### config.mk
export PLATFORM = asap7
export DESIGN_NAME = delayed_subtractor
export DESIGN_NICKNAME = d
export VERILOG_FILES = /design/src/rtl/delayed_arith_pkg.sv /design/src/rtl/sub_range_calc.sv /design/src/rtl/delayed_subtractor.sv
export SDC_FILE = /design/constraint.sdc
export NUM_CORES = 1
export LEC_CHECK = 0
export ABC_AREA = 1
export BUFFER_PORTS_ARGS = -buffer_cell BUFx2_ASAP7_75t_R
export CAP_MARGIN = 20
export CELL_PAD_IN_SITES_DETAIL_PLACEMENT = 1
export CELL_PAD_IN_SITES_GLOBAL_PLACEMENT = 2
export CORE_MARGIN = 0.5
export CORE_UTILIZATION = 33
export CORNER = WC
export DETAILED_ROUTE_END_ITERATION = 8
export MAX_ROUTING_LAYER = M5
export PLACE_DENSITY = 0.8
export SETUP_SLACK_MARGIN = 20.0
export SYNTH_ARGS = -nofsm -noshare
export SYNTH_HDL_FRONTEND = slang
export SYNTH_SLANG_ARGS = --single-unit
export TNS_END_PERCENT = 10
### constraint.sdc
# times in ps, capacitances in fF
create_clock -name clk -period 367 [get_ports clk]
set_clock_uncertainty 20 [all_clocks]
set_input_delay 0 -clock clk [delete_from_list [all_inputs] [get_ports clk]]
set_output_delay 0 -clock clk [all_outputs]
set_load 5 [all_outputs]
### src/rtl/delayed_arith_pkg.sv
// Shared constants and stage payload type for the delayed adder/subtractor datapath.
// Build option: DELAYED_SUB_SAT_EN selects saturating results in sub_range_calc.
package delayed_arith_pkg;

    // Operand, sum and signed difference widths
    localparam int OPERAND_W = 4;
    localparam int SUM_W     = 5;
    localparam int DIFF_W    = 6;

    // Deepest pipeline the subtractor is meant to be built with
    localparam int DELAY_MAX = 8;

    // Contents of one pipeline stage: valid flag plus the result it carries
    typedef struct packed {
        logic                 valid;
        logic [OPERAND_W-1:0] a;
        logic                 range_err;
    } stage_t;

endpackage

### src/rtl/sub_range_calc.sv
// Combinational core of the delayed subtractor: recovers a = sum - b and flags
// results outside 0..15.
// Build option: DELAYED_SUB_SAT_EN clamps out-of-range results to 0 / 15 instead
// of letting them wrap; range_err asserts in both builds.
module sub_range_calc
    import delayed_arith_pkg::*;
(
    input  logic [SUM_W-1:0]     sum,
    input  logic [OPERAND_W-1:0] b,
    output logic [OPERAND_W-1:0] a,
    output logic                 range_err
);

    logic [DIFF_W-1:0] diff;
    logic              underflow;
    logic              overflow;

    // Subtract in a 6-bit two's complement space so both underflow and overflow are visible
    always_comb begin
        diff      = {1'b0, sum} - {2'b00, b};
        underflow = diff[DIFF_W-1];
        overflow  = !diff[DIFF_W-1] && diff[SUM_W-1];
        range_err = underflow || overflow;
`ifdef DELAYED_SUB_SAT_EN
        if (underflow) begin
            a = '0;
        end else if (overflow) begin
            a = '1;
        end else begin
            a = diff[OPERAND_W-1:0];
        end
`else
        a = diff[OPERAND_W-1:0];
`endif
    end

endmodule

### src/rtl/delayed_subtractor.sv
// Fixed-latency pipelined subtractor (inverse of the delayed adder).
// Accepts {sum, b} with a valid/ready handshake, delivers a = sum - b and a
// range flag DELAY cycles later. Back-pressure freezes the whole pipeline;
// bubbles travel as invalid stages and are never collapsed.
// Build option: DELAYED_SUB_SAT_EN (saturating results, see sub_range_calc).
// DELAY is expected to lie in 1..DELAY_MAX.
module delayed_subtractor
    import delayed_arith_pkg::*;
#(
    parameter int DELAY = 2
)
(
    input  logic                 clk,
    input  logic                 rst_n,
    input  logic                 in_valid,
    output logic                 in_ready,
    input  logic [SUM_W-1:0]     sum,
    input  logic [OPERAND_W-1:0] b,
    output logic                 out_valid,
    input  logic                 out_ready,
    output logic [OPERAND_W-1:0] a,
    output logic                 range_err
);

    stage_t               stages [DELAY];
    logic [OPERAND_W-1:0] calc_a;
    logic                 calc_err;
    logic                 stall;

    sub_range_calc u_calc (
        .sum       (sum),
        .b         (b),
        .a         (calc_a),
        .range_err (calc_err)
    );

    // The last stage is the output; a stall happens only when it is full and not taken
    always_comb begin
        out_valid = stages[DELAY-1].valid;
        a         = stages[DELAY-1].a;
        range_err = stages[DELAY-1].range_err;
        stall     = stages[DELAY-1].valid && !out_ready;
        in_ready  = !stall;
    end

    // Advance all stages together unless stalled; payload only moves with a valid bit so idle outputs keep their last result
    always_ff @(posedge clk or negedge rst_n) begin
        if (!rst_n) begin
            for (int i = 0; i < DELAY; i++) begin
                stages[i] <= '0;
            end
        end else if (!stall) begin
            stages[0].valid <= in_valid;
            if (in_valid) begin
                stages[0].a         <= calc_a;
                stages[0].range_err <= calc_err;
            end
            for (int i = 1; i < DELAY; i++) begin
                stages[i].valid <= stages[i-1].valid;
                if (stages[i-1].valid) begin
                    stages[i].a         <= stages[i-1].a;
                    stages[i].range_err <= stages[i-1].range_err;
                end
            end
        end
    end

endmodule

-- Word-level counts from Yosys, hierarchy flattened
Cells that the tools add are included.
- output and inout port bits: 7
- input bits: 13
- flip-flop bits (word level): 12
- word-level logic and storage cells: 16
- reductions and logical operators: 8
- add/subtract/negate cells: 1
- bitwise operators: 1
- operator list (cell ; number):
    subtractor 5 x 4 -> 6 bit ; 1
    AND reduction 2 bit ; 2
    logical NOT 1 bit ; 3
    logical AND 1 bit ; 2
    logical OR 1 bit ; 1
    NOT 1 bit ; 1

-- Depth between registers and ports, before layout
Gate-level depths: netlist (run 1).
- depth in word-level cells: 4
- mapped depth: 9
- gate-level depth less buffers: 9

-- By module
Synthesis (run 1) repeated with hierarchy kept, for this count alone.
- cells, all modules: 82
- area total of the unflattened synthesis: 11.081 um2
- by module, submodules not included (module ; area each (um2) ; seq. area each (um2) ; instances ; cells each):
    delayed_subtractor ; 9.054 ; 4.549 ; 1 ; 63
    sub_range_calc ; 2.027 ; 0.000 ; 1 ; 19

-- Worst setup path after synthesis (run 1)
Ideal clock, no wire load.
- path kind: flip-flop to flip-flop
- start point: register stages (netlist bit out_valid)
- end point: register stages[8] in the netlist's numbering
- buffers on the path: 0
- data arrival time: 248.0 ps
- stages on the path, launching flop included: 6
- setup slack: 60.4 ps
- required time: 308.4 ps
- library setup time: 38.6 ps
- clock period less this slack: 306.6 ps
- cells stage by stage: DFFASRHQNx1 NOR2x2 INVx5 AND2x4 INVx1 OAI21x1
- cells in the longest elaborated chain, start to end: 3
- ends and longest elaborated chain (element ; line ; RTL):
    start: declaration ; delayed_subtractor.sv:25 ; stage_t stages [DELAY];
    logical AND 1 bit ; delayed_subtractor.sv:42 ; stall = stages[DELAY-1].valid && !out_ready;
    NOT 1 bit (no source line) ; n/a ;
    AND reduction 2 bit (no source line) ; n/a ;
No other way between the ends.
A chain may end at the register's enable or synchronous reset.

-- Worst setup path in the final report (run 1)
- start point: register stages (netlist bit out_valid)
- end point: register stages[6] in the netlist's numbering
Same word-level chain as after synthesis.

==> results of run 1 <==
==> cell families after synthesis <==
logic type	after synthesis
simple gates	16
buf+inv	21
other cells	1
fa+ha+maj	2
flops	12
compound gates	17
xor+xnor	3
==> metrics by stage <==
| step | setup slack [ps] | total power, mW | cells | hold WS [ps] | cell area (sq um) |
|---|---|---|---|---|---|
| after floorplan | 60.4 | 0.0761 | 83 | -48.2 | 10.4 |
| after global placement | 56.0 | 0.0818 | 138 | -8.42 | 12.6 |
| after detailed placement | 50.5 | 0.0825 | 138 | -7.79 | 12.6 |
| after CTS | 31.2 | 0.110 | 161 | 0.918 | 14.4 |
| after global routing | 20.6 | 0.114 | 161 | 0.825 | 14.4 |
| final | 28.9 | 0.110 | 161 | 2.15 | 14.4 |
==> flip-flops by register name (all words and copies together), names as in the netlist <==
name       cells
range_err      1
a              4
stages         6
out_valid      1
==> per-layer routing <==
metal	part of all wire, %	track usage (%)
M2	37	10.1
M3	54	11.6
M4	3.8	1.60
M5	5.1	3.50
M6	0	-
M7	0	-
==> layout make-up <==
class / count / area share [%]
sequential: 12 / 31.7
multi-input combinational: 38 / 28.2
timing repair buffer: 39 / 19.8
tap: 40 / 8.12
inverter: 16 / 5.79
tie: 12 / 3.65
clock buffer: 4 / 2.74
==> Yosys cell counts <==
cell type,instances,area [sq um]
DFFASRHQNx1_ASAP7_75t_R,12,4.55
INVx1_ASAP7_75t_R,12,0.525
AO21x1_ASAP7_75t_R,10,0.875
NOR2x1_ASAP7_75t_R,8,0.700
NAND2x1_ASAP7_75t_R,5,0.437
BUFx2_ASAP7_75t_R,4,0.292
AO21x2_ASAP7_75t_R,3,0.306
OAI21x1_ASAP7_75t_R,3,0.350
FAx1_ASAP7_75t_R,2,0.408
INVx2_ASAP7_75t_R,2,0.117
XOR2x2_ASAP7_75t_R,2,0.321
AND2x4_ASAP7_75t_R,1,0.146
AOI21x1_ASAP7_75t_R,1,0.117
BUFx6f_ASAP7_75t_R,1,0.146
INVx4_ASAP7_75t_R,1,0.0875
INVx5_ASAP7_75t_R,1,0.102
NOR2x2_ASAP7_75t_R,1,0.146
OR2x2_ASAP7_75t_R,1,0.0875
TIEHIx1_ASAP7_75t_R,1,0.0437
XNOR2x2_ASAP7_75t_R,1,0.160
==> how the worst max path moves through the flow <==
stage	to	startpoint	depth (start not counted)	slack, ps
floorplan	stages[8]	out_valid	5	60
global placement	a[0]	out_valid	3	56
detailed placement	a[0]	out_valid	3	51
CTS	stages[6]	out_valid	6	31
global route	stages[6]	out_valid	6	21
finish	stages[6]	out_valid	6	29
==> worst register-to-register path, delay by kind of cell (launching register included) <==
kind / cells / stage delay (ps)
simple gates: 2 / 80
compound gates: 1 / 21
buf+inv: 3 / 71
flops: 1 / 117
==> power by group <==
part	switching [mW]	internal, mW
clock network	0.0102	0.0137
registers	0.00418	0.0367
logic	0.0244	0.0203
==> cells in the final DEF, fill, tap and decap left out <==
master | Yosys | routed
FAx1_ASAP7_75t_R | 2 | 2
AND2x4_ASAP7_75t_R | 1 | 1
INVx1_ASAP7_75t_R | 12 | 12
AOI21x1_ASAP7_75t_R | 1 | 1
NAND2x1_ASAP7_75t_R | 5 | 5
BUFx2_ASAP7_75t_R | 4 | 42
DFFASRHQNx1_ASAP7_75t_R | 12 | 12
NOR2x1_ASAP7_75t_R | 8 | 8
INVx5_ASAP7_75t_R | 1 | 1
BUFx8_ASAP7_75t_R | 0 | 1
OAI21x1_ASAP7_75t_R | 3 | 3
XOR2x2_ASAP7_75t_R | 2 | 2
TIEHIx1_ASAP7_75t_R | 1 | 12
AO21x1_ASAP7_75t_R | 10 | 10
INVx4_ASAP7_75t_R | 1 | 1
OR2x2_ASAP7_75t_R | 1 | 1
XNOR2x2_ASAP7_75t_R | 1 | 1
AO21x2_ASAP7_75t_R | 3 | 3
INVx2_ASAP7_75t_R | 2 | 2
NOR2x2_ASAP7_75t_R | 1 | 1
==> what timing repair did <==
| item | CTS | global route |
|---|---|---|
| endpoints found under the setup margin | 0 | 0 |
| hold buffers | 19 | 0 |
| endpoints found under the hold margin | 19 | 0 |
| gates resized for setup | 0 | 0 |
==> impl_metrics.json, run 1 <==
{
  "status": "complete, no violations",
  "cts.reportedPaths.clkPinSlew_ps": 37,
  "fin_setup_tns_ps": 0,
  "total_area_of_sequential_cells_sq_um": 4.55,
  "wire_length_of_the_first_global_routing_pass_microns": 291,
  "final_global_route_overflow_total": 0,
  "numCtsBuffers": 3,
  "io_buffers": 19,
  "final_core_util_pct": 49.3,
  "grt_max_degree": 13,
  "critPathRequiredTime_ps": 379,
  "num_io_pins": 20,
  "antenna_diode_count": 0,
  "tritoncts_num_sinks": 12,
  "cp_cell_sequence": "NOR2x2 -> INVx5 -> AND2x4 -> INVx1 -> OAI21x1 -> BUFx2",
  "route.layer.m2.wl_microns": 57,
  "power_density_nw_per_um2": 7630,
  "synth_xor_area_share_pct": 4.85,
  "clock_latency_ps": 61,
  "critical_path_buf_inv_count": 3,
  "crit_path_max_incr_delay_ps": 117,
  "syn2layout_area_growth_pct": 44.9,
  "timing_max_transition_violations_final": 0,
  "min_to": "stages[6]",
  "end_kind": "flip-flop",
  "yosys_warnings": 1,
  "crit_path_top_delay_cell": "DFFASRHQNx1_ASAP7_75t_R",
  "drive_above_1_share_pct": 46.3,
  "cts-root-buf": "BUFx2_ASAP7_75t_R",
  "overall_global_routing_resource_usage_pct": 7.12,
  "maximum_clock_rate_mhz": 2960,
  "beginning_of_the_worst_register_to_register_path": "out_valid",
  "tritoncts": "built",
  "m3WireLength_microns": 84,
  "post_synth_num_cell_types": 20,
  "mappedNetlistArea_sq_um": 9.91,
  "setup_repair_after_global_routing_missed_its_margin": "no",
  "crit-reg2reg-capture": "stages[6]",
  "p_leak_nw": 124,
  "worstPathArrival_ps": 350,
  "ff2ff_setup_slack_ps": 29,
  "place_congestion": 0.482,
  "num-fill-cells": 214,
  "cts.repair_timing.setup_buffer_count": 0,
  "drt-total-wl_microns": 156,
  "multi_input_logic_area_sq_um": 4.05,
  "grt_pass1_vias": 757,
  "h_tree_depth": 1,
  "avgViaCountPerCell": 4.34,
  "drtAntennaViolNets": 0,
  "routedWlPerCell_microns": 0.969,
  "final_period_minus_worst_setup_slack_ps": 338,
  "synthesis.instances": 72,
  "slew_headroom_pct": 61.0,
  "flop_and_latch_count_out_of_synthesis": 12,
  "dr.pass1.iters": 2,
  "worst_path_dominant_cell_family": "flip-flops",
  "vdd_drop_max_mv": 3.93,
  "rows": 20,
  "synth_compound_gate_area_share_pct": 16.6,
  "die-height_microns": 6.48,
  "cp_max_fo": 8,
  "synthAdderAreaFrac_pct": 4.12,
  "drv.max_cap_violation_count": 0,
  "yosys.area_share.simple_pct": 15.3,
  "detailedPlacementHpwl_microns": 121,
  "synth_comb_area_leader": "compound AO/OA/AOI/OAI gates",
  "report.final.hold_viol_count": 0,
  "path_depth_of_the_worst_reg2reg_path": 6,
  "floorplan.initialDensity_pct": 34.0,
  "yosysSeqAreaShare_pct": 45.9,
  "core_region_area_sq_um": 29.2,
  "drt_first_iter_violations": 1,
  "slew_of_the_pin_with_the_lowest_slew_margin_ps": 125,
  "finalSetupViolations": 0,
  "hold_path.startpoint": "sum[4]",
  "clk_path_buf_depth": 2,
  "design.die.area_sq_um": 42.0,
  "num-nets-final": 137,
  "min-delay-path-class": "primary input to flip-flop",
  "cp_class": "flip-flop to flip-flop",
  "num_vias": 698,
  "postSynthAreaPerCell_sq_um": 0.138,
  "timing.final.crit_share_pct": 92.1,
  "crit_path_start_kind": "flip-flop",
  "remaining_drc_errors": 0,
  "min_delay_path_depth": 5,
  "wl_m4_microns": 6,
  "die_w_microns": 6.48
}
No activity file was read; power rests on OpenSTA's default activity.
==> run 2, diff against run 1 <==
--- a/config.mk
+++ b/config.mk
@@ -14,6 +14,7 @@
 export CORE_UTILIZATION = 33
 export CORNER = WC
 export DETAILED_ROUTE_END_ITERATION = 8
+export GPL_TIMING_DRIVEN = 0
 export MAX_ROUTING_LAYER = M5
 export PLACE_DENSITY = 0.8
 export SETUP_SLACK_MARGIN = 20.0
==> impl_metrics.json, run 2 (same netlist as run 1, synthesis figures left out) <==
{
  "cp_max_fo": 8,
  "rows": 20,
  "status": "complete, no violations",
  "crit_path_max_incr_delay_ps": 118,
  "beginning_of_the_worst_register_to_register_path": "out_valid",
  "wire_length_of_the_first_global_routing_pass_microns": 288,
  "floorplan.initialDensity_pct": 34.0,
  "numCtsBuffers": 3,
  "clock_latency_ps": 60,
  "drt-total-wl_microns": 153,
  "gates_resized_cts_repair": 0,
  "routedWlPerCell_microns": 0.922,
  "final_period_minus_worst_setup_slack_ps": 335,
  "fin_setup_tns_ps": 0,
  "remaining_drc_errors": 0,
  "final_global_route_overflow_total": 0,
  "min-delay-path-class": "primary input to flip-flop",
  "grt_pass1_vias": 760,
  "wl_m4_microns": 6,
  "io_buffers": 19,
  "dr.pass1.iters": 2,
  "clk_path_buf_depth": 2,
  "drive_above_1_share_pct": 48.4,
  "largest_reg_flops": 6,
  "slew_of_the_pin_with_the_lowest_slew_margin_ps": 120,
  "design.die.area_sq_um": 42.0,
  "p_leak_nw": 131,
  "m3WireLength_microns": 80,
  "most_frequent_standard_cell_in_the_layout_excluding_fill_and_tap_cells": "BUFx2_ASAP7_75t_R",
  "cts.reportedPaths.clkPinSlew_ps": 34,
  "die_w_microns": 6.48,
  "num_io_pins": 20,
  "hold_path.startpoint": "out_ready",
  "end_kind": "flip-flop",
  "num-nets-final": 142,
  "num_vias": 697,
  "crit_path_start_kind": "flip-flop",
  "crit_path_top_delay_cell": "DFFASRHQNx1_ASAP7_75t_R",
  "drt_first_iter_violations": 4,
  "die-height_microns": 6.48,
  "slew_headroom_pct": 62.5,
  "cts-root-buf": "BUFx2_ASAP7_75t_R",
  "overall_global_routing_resource_usage_pct": 7.10,
  "total_power_mw": 0.113,
  "cts-hold-fix-buffers": 20,
  "finalSetupViolations": 0,
  "core_region_area_sq_um": 29.2,
  "cp_cell_sequence": "NOR2x2 -> INVx5 -> AND2x4 -> INVx1 -> OAI21x1 -> BUFx2",
  "timing.final.crit_share_pct": 91.2,
  "antenna_diode_count": 0,
  "place_congestion": 0.477,
  "report.final.hold_viol_count": 0,
  "cts.repair_timing.setup_buffer_count": 0,
  "route.layer.m2.wl_microns": 55,
  "vdd_drop_max_mv": 3.79,
  "largest_register": "stages",
  "detailedPlacementHpwl_microns": 116,
  "maximum_clock_rate_mhz": 2990,
  "drtAntennaViolNets": 0,
  "timing_max_transition_violations_final": 0,
  "drv.max_cap_violation_count": 0,
  "tritoncts": "built",
  "most-common-layout-cells": "46 x BUFx2_ASAP7_75t_R, 12 x INVx1_ASAP7_75t_R, 12 x DFFASRHQNx1_ASAP7_75t_R, 12 x TIEHIx1_ASAP7_75t_R, 10 x AO21x1_ASAP7_75t_R",
  "syn2layout_area_growth_pct": 49.3,
  "critPathLaunch": "out_valid",
  "avgViaCountPerCell": 4.20,
  "power_density_nw_per_um2": 7670,
  "setup_repair_after_global_routing_missed_its_margin": "no",
  "layout_top_registers": "stages (6), a (4)",
  "critPathRequiredTime_ps": 379,
  "worstPathArrival_ps": 346,
  "h_tree_depth": 1,
  "cp_class": "flip-flop to flip-flop",
  "grt_max_degree": 13,
  "tritoncts_num_sinks": 12
}
run 2: cell types whose count changed in the layout (fill, tap and decap cells not counted), sizes merged:
cell / before / now
BUF: 43 / 48
run 2: cell type report:
| type | count | area (sq um) |
|---|---|---|
| Timing Repair Buffer | 39 | 2.84 |
| Multi-Input combinational cell | 38 | 4.05 |
| Clock buffer | 4 | 0.394 |
| Sequential cell | 12 | 4.55 |
| Inverter | 16 | 0.831 |
| Buffer | 5 | 0.437 |
| Tap cell | 40 | 1.17 |
| Fill cell | 219 | 14.4 |
| Tie cell | 12 | 0.525 |
run 2: worst paths after layout:
path                             end  cells after the start  slack (ps)
hold reg to reg                 a[2]                      2          81
setup reg to reg           stages[8]                      6          32
min in group asynchronous       a[1]                      5           8
setup / recovery           stages[8]                      6          32
max in group asynchronous  stages[7]                      5         289
hold / removal             out_valid                      5           6
run 2: worst max-delay path: cells and delay by family, from the launching register on:
family / cells / cell delay (ps)
simple gates: 2 / 79
flops: 1 / 118
buf+inv: 3 / 68
compound gates: 1 / 19
run 2: layer usage:
| metal | share of wire [%] | GRT usage (%) |
|---|---|---|
| M4 | 3.9 | 1.71 |
| M7 | 0 | - |
| M5 | 5.9 | 3.71 |
| M3 | 52 | 11.7 |
| M2 | 36 | 9.69 |
| M6 | 0 | - |
run 2: power by group:
part	internal, mW	switching, mW	leakage, nW
combinational	0.0237	0.0253	97.2
clock	0.0136	0.00972	6.13
sequential	0.0367	0.00425	27.9
total	0.0741	0.0392	131
run 2: through the flow:
stage / hold WS [ps] / cell area (sq um) / utilization, % / cells / setup WS [ps]
2_1_floorplan: -48.2 / 10.4 / - / 83 / 60.4
3_3_place_gp: -8.22 / 12.9 / 44.4 / 142 / 33.1
3_5_place_dp: -8.05 / 12.9 / 44.4 / 142 / 29.1
4_1_cts: 2.37 / 14.8 / 50.7 / 166 / 30.1
5_1_grt: 6.55 / 14.8 / 50.7 / 166 / 21.4
6_report: 6.37 / 14.8 / 50.7 / 166 / 32.3
==> run 3, diff against run 2 <==
--- a/config.mk
+++ b/config.mk
@@ -9,14 +9,14 @@
 export BUFFER_PORTS_ARGS = -buffer_cell BUFx2_ASAP7_75t_R
 export CAP_MARGIN = 20
 export CELL_PAD_IN_SITES_DETAIL_PLACEMENT = 1
-export CELL_PAD_IN_SITES_GLOBAL_PLACEMENT = 2
+export CELL_PAD_IN_SITES_GLOBAL_PLACEMENT = 1
 export CORE_MARGIN = 0.5
-export CORE_UTILIZATION = 33
+export CORE_UTILIZATION = 40
 export CORNER = WC
 export DETAILED_ROUTE_END_ITERATION = 8
-export GPL_TIMING_DRIVEN = 0
 export MAX_ROUTING_LAYER = M5
 export PLACE_DENSITY = 0.8
+export RECOVER_POWER = 25
 export SETUP_SLACK_MARGIN = 20.0
 export SYNTH_ARGS = -nofsm -noshare
 export SYNTH_HDL_FRONTEND = slang
==> impl_metrics.json, run 3 (same netlist as run 1, synthesis figures left out) <==
{
  "seq_power_share_pct": 37.2,
  "most-common-layout-cells": "42 x BUFx2_ASAP7_75t_R, 12 x INVx1_ASAP7_75t_R, 12 x DFFASRHQNx1_ASAP7_75t_R, 12 x TIEHIx1_ASAP7_75t_R, 10 x AO21x1_ASAP7_75t_R",
  "die_w_microns": 5.98,
  "drt-total-wl_microns": 174,
  "largest_reg_flops": 6,
  "num-fill-cells": 194,
  "cts-hold-fix-buffers": 19,
  "finalSetupViolations": 0,
  "power_density_nw_per_um2": 7730,
  "cts.reportedPaths.clkPinSlew_ps": 36,
  "detailedPlace.worstSlack_ps": 48.9,
  "gates_resized_cts_repair": 0,
  "routedWlPerCell_microns": 1.11,
  "report.final.hold_viol_count": 0,
  "avgViaCountPerCell": 4.50,
  "p_leak_nw": 124,
  "vdd_drop_max_mv": 3.51,
  "cp_class": "flip-flop to flip-flop",
  "total_area_of_sequential_cells_sq_um": 4.55,
  "switching_share_of_power_pct": 35.7,
  "worst_slack_ps": 31.7,
  "h_tree_depth": 1,
  "layoutNonFillerInstCount": 157,
  "design.die.area_sq_um": 35.7,
  "core_region_area_sq_um": 23.9,
  "syn2layout_area_growth_pct": 43.7,
  "rows": 18,
  "cts.repair_timing.setup_buffer_count": 0,
  "place_congestion": 0.514,
  "cell_int_power_mw": 0.0707,
  "min-delay-path-class": "primary input to async pin",
  "remaining_drc_errors": 0,
  "p_comb_share_pct": 41.1,
  "end_kind": "flip-flop",
  "floorplan.initialDensity_pct": 41.5,
  "setup_repair_after_global_routing_missed_its_margin": "no",
  "maximum_clock_rate_mhz": 2980,
  "grt_pass1_vias": 796,
  "critPathRequiredTime_ps": 383,
  "multi_input_logic_area_sq_um": 4.05,
  "final_period_minus_worst_setup_slack_ps": 335,
  "drive_above_1_share_pct": 46.3,
  "die-height_microns": 5.98,
  "numCtsBuffers": 3,
  "largest_register": "stages",
  "worstPathArrival_ps": 351,
  "drv.max_cap_violation_count": 0,
  "clk_path_buf_depth": 2,
  "timing_max_transition_violations_final": 0,
  "most_frequent_standard_cell_in_the_layout_excluding_fill_and_tap_cells": "BUFx2_ASAP7_75t_R",
  "p_sw_mw": 0.0393,
  "slew_headroom_pct": 60.2,
  "grt_max_degree": 13,
  "tritoncts_num_sinks": 12,
  "slew_of_the_pin_with_the_lowest_slew_margin_ps": 127,
  "tritoncts": "built",
  "layout_top_registers": "stages (6), a (4)",
  "crit_path_start_kind": "flip-flop",
  "total_power_mw": 0.110,
  "final_core_util_pct": 59.6,
  "final_global_route_overflow_total": 0,
  "clock_power_share_pct": 21.6,
  "dr.pass1.iters": 2,
  "overall_global_routing_resource_usage_pct": 9.54,
  "num_vias": 707,
  "clock_latency_ps": 61,
  "cts-root-buf": "BUFx2_ASAP7_75t_R",
  "antenna_diode_count": 0,
  "timing.final.crit_share_pct": 91.4,
  "num-nets-final": 137,
  "wire_length_of_the_first_global_routing_pass_microns": 311,
  "cp_max_fo": 8,
  "drt_first_iter_violations": 5,
  "fin_setup_tns_ps": 0,
  "status": "complete, no violations",
  "dp_cells": 134,
  "num_io_pins": 20,
  "io_buffers": 19,
  "detailedPlacementHpwl_microns": 128,
  "drtAntennaViolNets": 0
}
-- run 3: routing by layer --
metal	GRT usage [%]	wire, microns	part of all wire, %	up-vias
M7	-	0	0	-
M6	-	0	0	0
M5	4.11	7	4.0	0
M4	2.06	9	5.2	8
M3	16.6	96	55	27
M2	12.9	60	34	380
M1	-	-	-	292
-- run 3: final timing paths --
| check | startpoint | end | slack (ps) | depth (start not counted) |
|---|---|---|---|---|
| worst max-delay path | out_valid | stages[6] | 32 | 6 |
| worst min-delay path | rst_n | a[3] | 7 | 5 |
| worst max register to register | out_valid | stages[6] | 32 | 6 |
| worst min register to register | a[0] | a[0] | 81 | 2 |
| max in group asynchronous | rst_n | out_valid | 290 | 5 |
| min in group clk | in_valid | stages[11] | 8 | 4 |
-- run 3: area by class of cell --
type | count | area share, %
multi-input combinational | 38 | 28.5
inverter | 16 | 5.83
tap | 36 | 7.37
clock buffer | 4 | 2.76
sequential | 12 | 31.9
tie | 12 | 3.68
timing repair buffer | 39 | 20.0
-- run 3: worst max-delay path, cell delays in order, from the launching register on --
cell                     delay [ps]
DFFASRHQNx1_ASAP7_75t_R         117
NOR2x2_ASAP7_75t_R               41
INVx5_ASAP7_75t_R                18
AND2x4_ASAP7_75t_R               39
INVx1_ASAP7_75t_R                25
OAI21x1_ASAP7_75t_R              22
BUFx2_ASAP7_75t_R                29
-- run 3: per-stage QoR --
stage / instance area, sq um / hold slack, ps
floorplan: 10.4 / -48.2
global placement: 12.5 / -8.36
detailed placement: 12.5 / -8.05
CTS: 14.2 / 5.33
global route: 14.2 / 5.71
finish: 14.2 / 6.74
-- run 3: power groups by stage --
stage                     logic, mW  clock network (mW)  registers [mW]
after CTS                    0.0455              0.0238          0.0411
after global routing         0.0478              0.0253          0.0416
after detailed placement     0.0409                   0          0.0418
final                        0.0453              0.0238          0.0410
after floorplan              0.0349                   0          0.0412
after global placement       0.0401                   0          0.0416
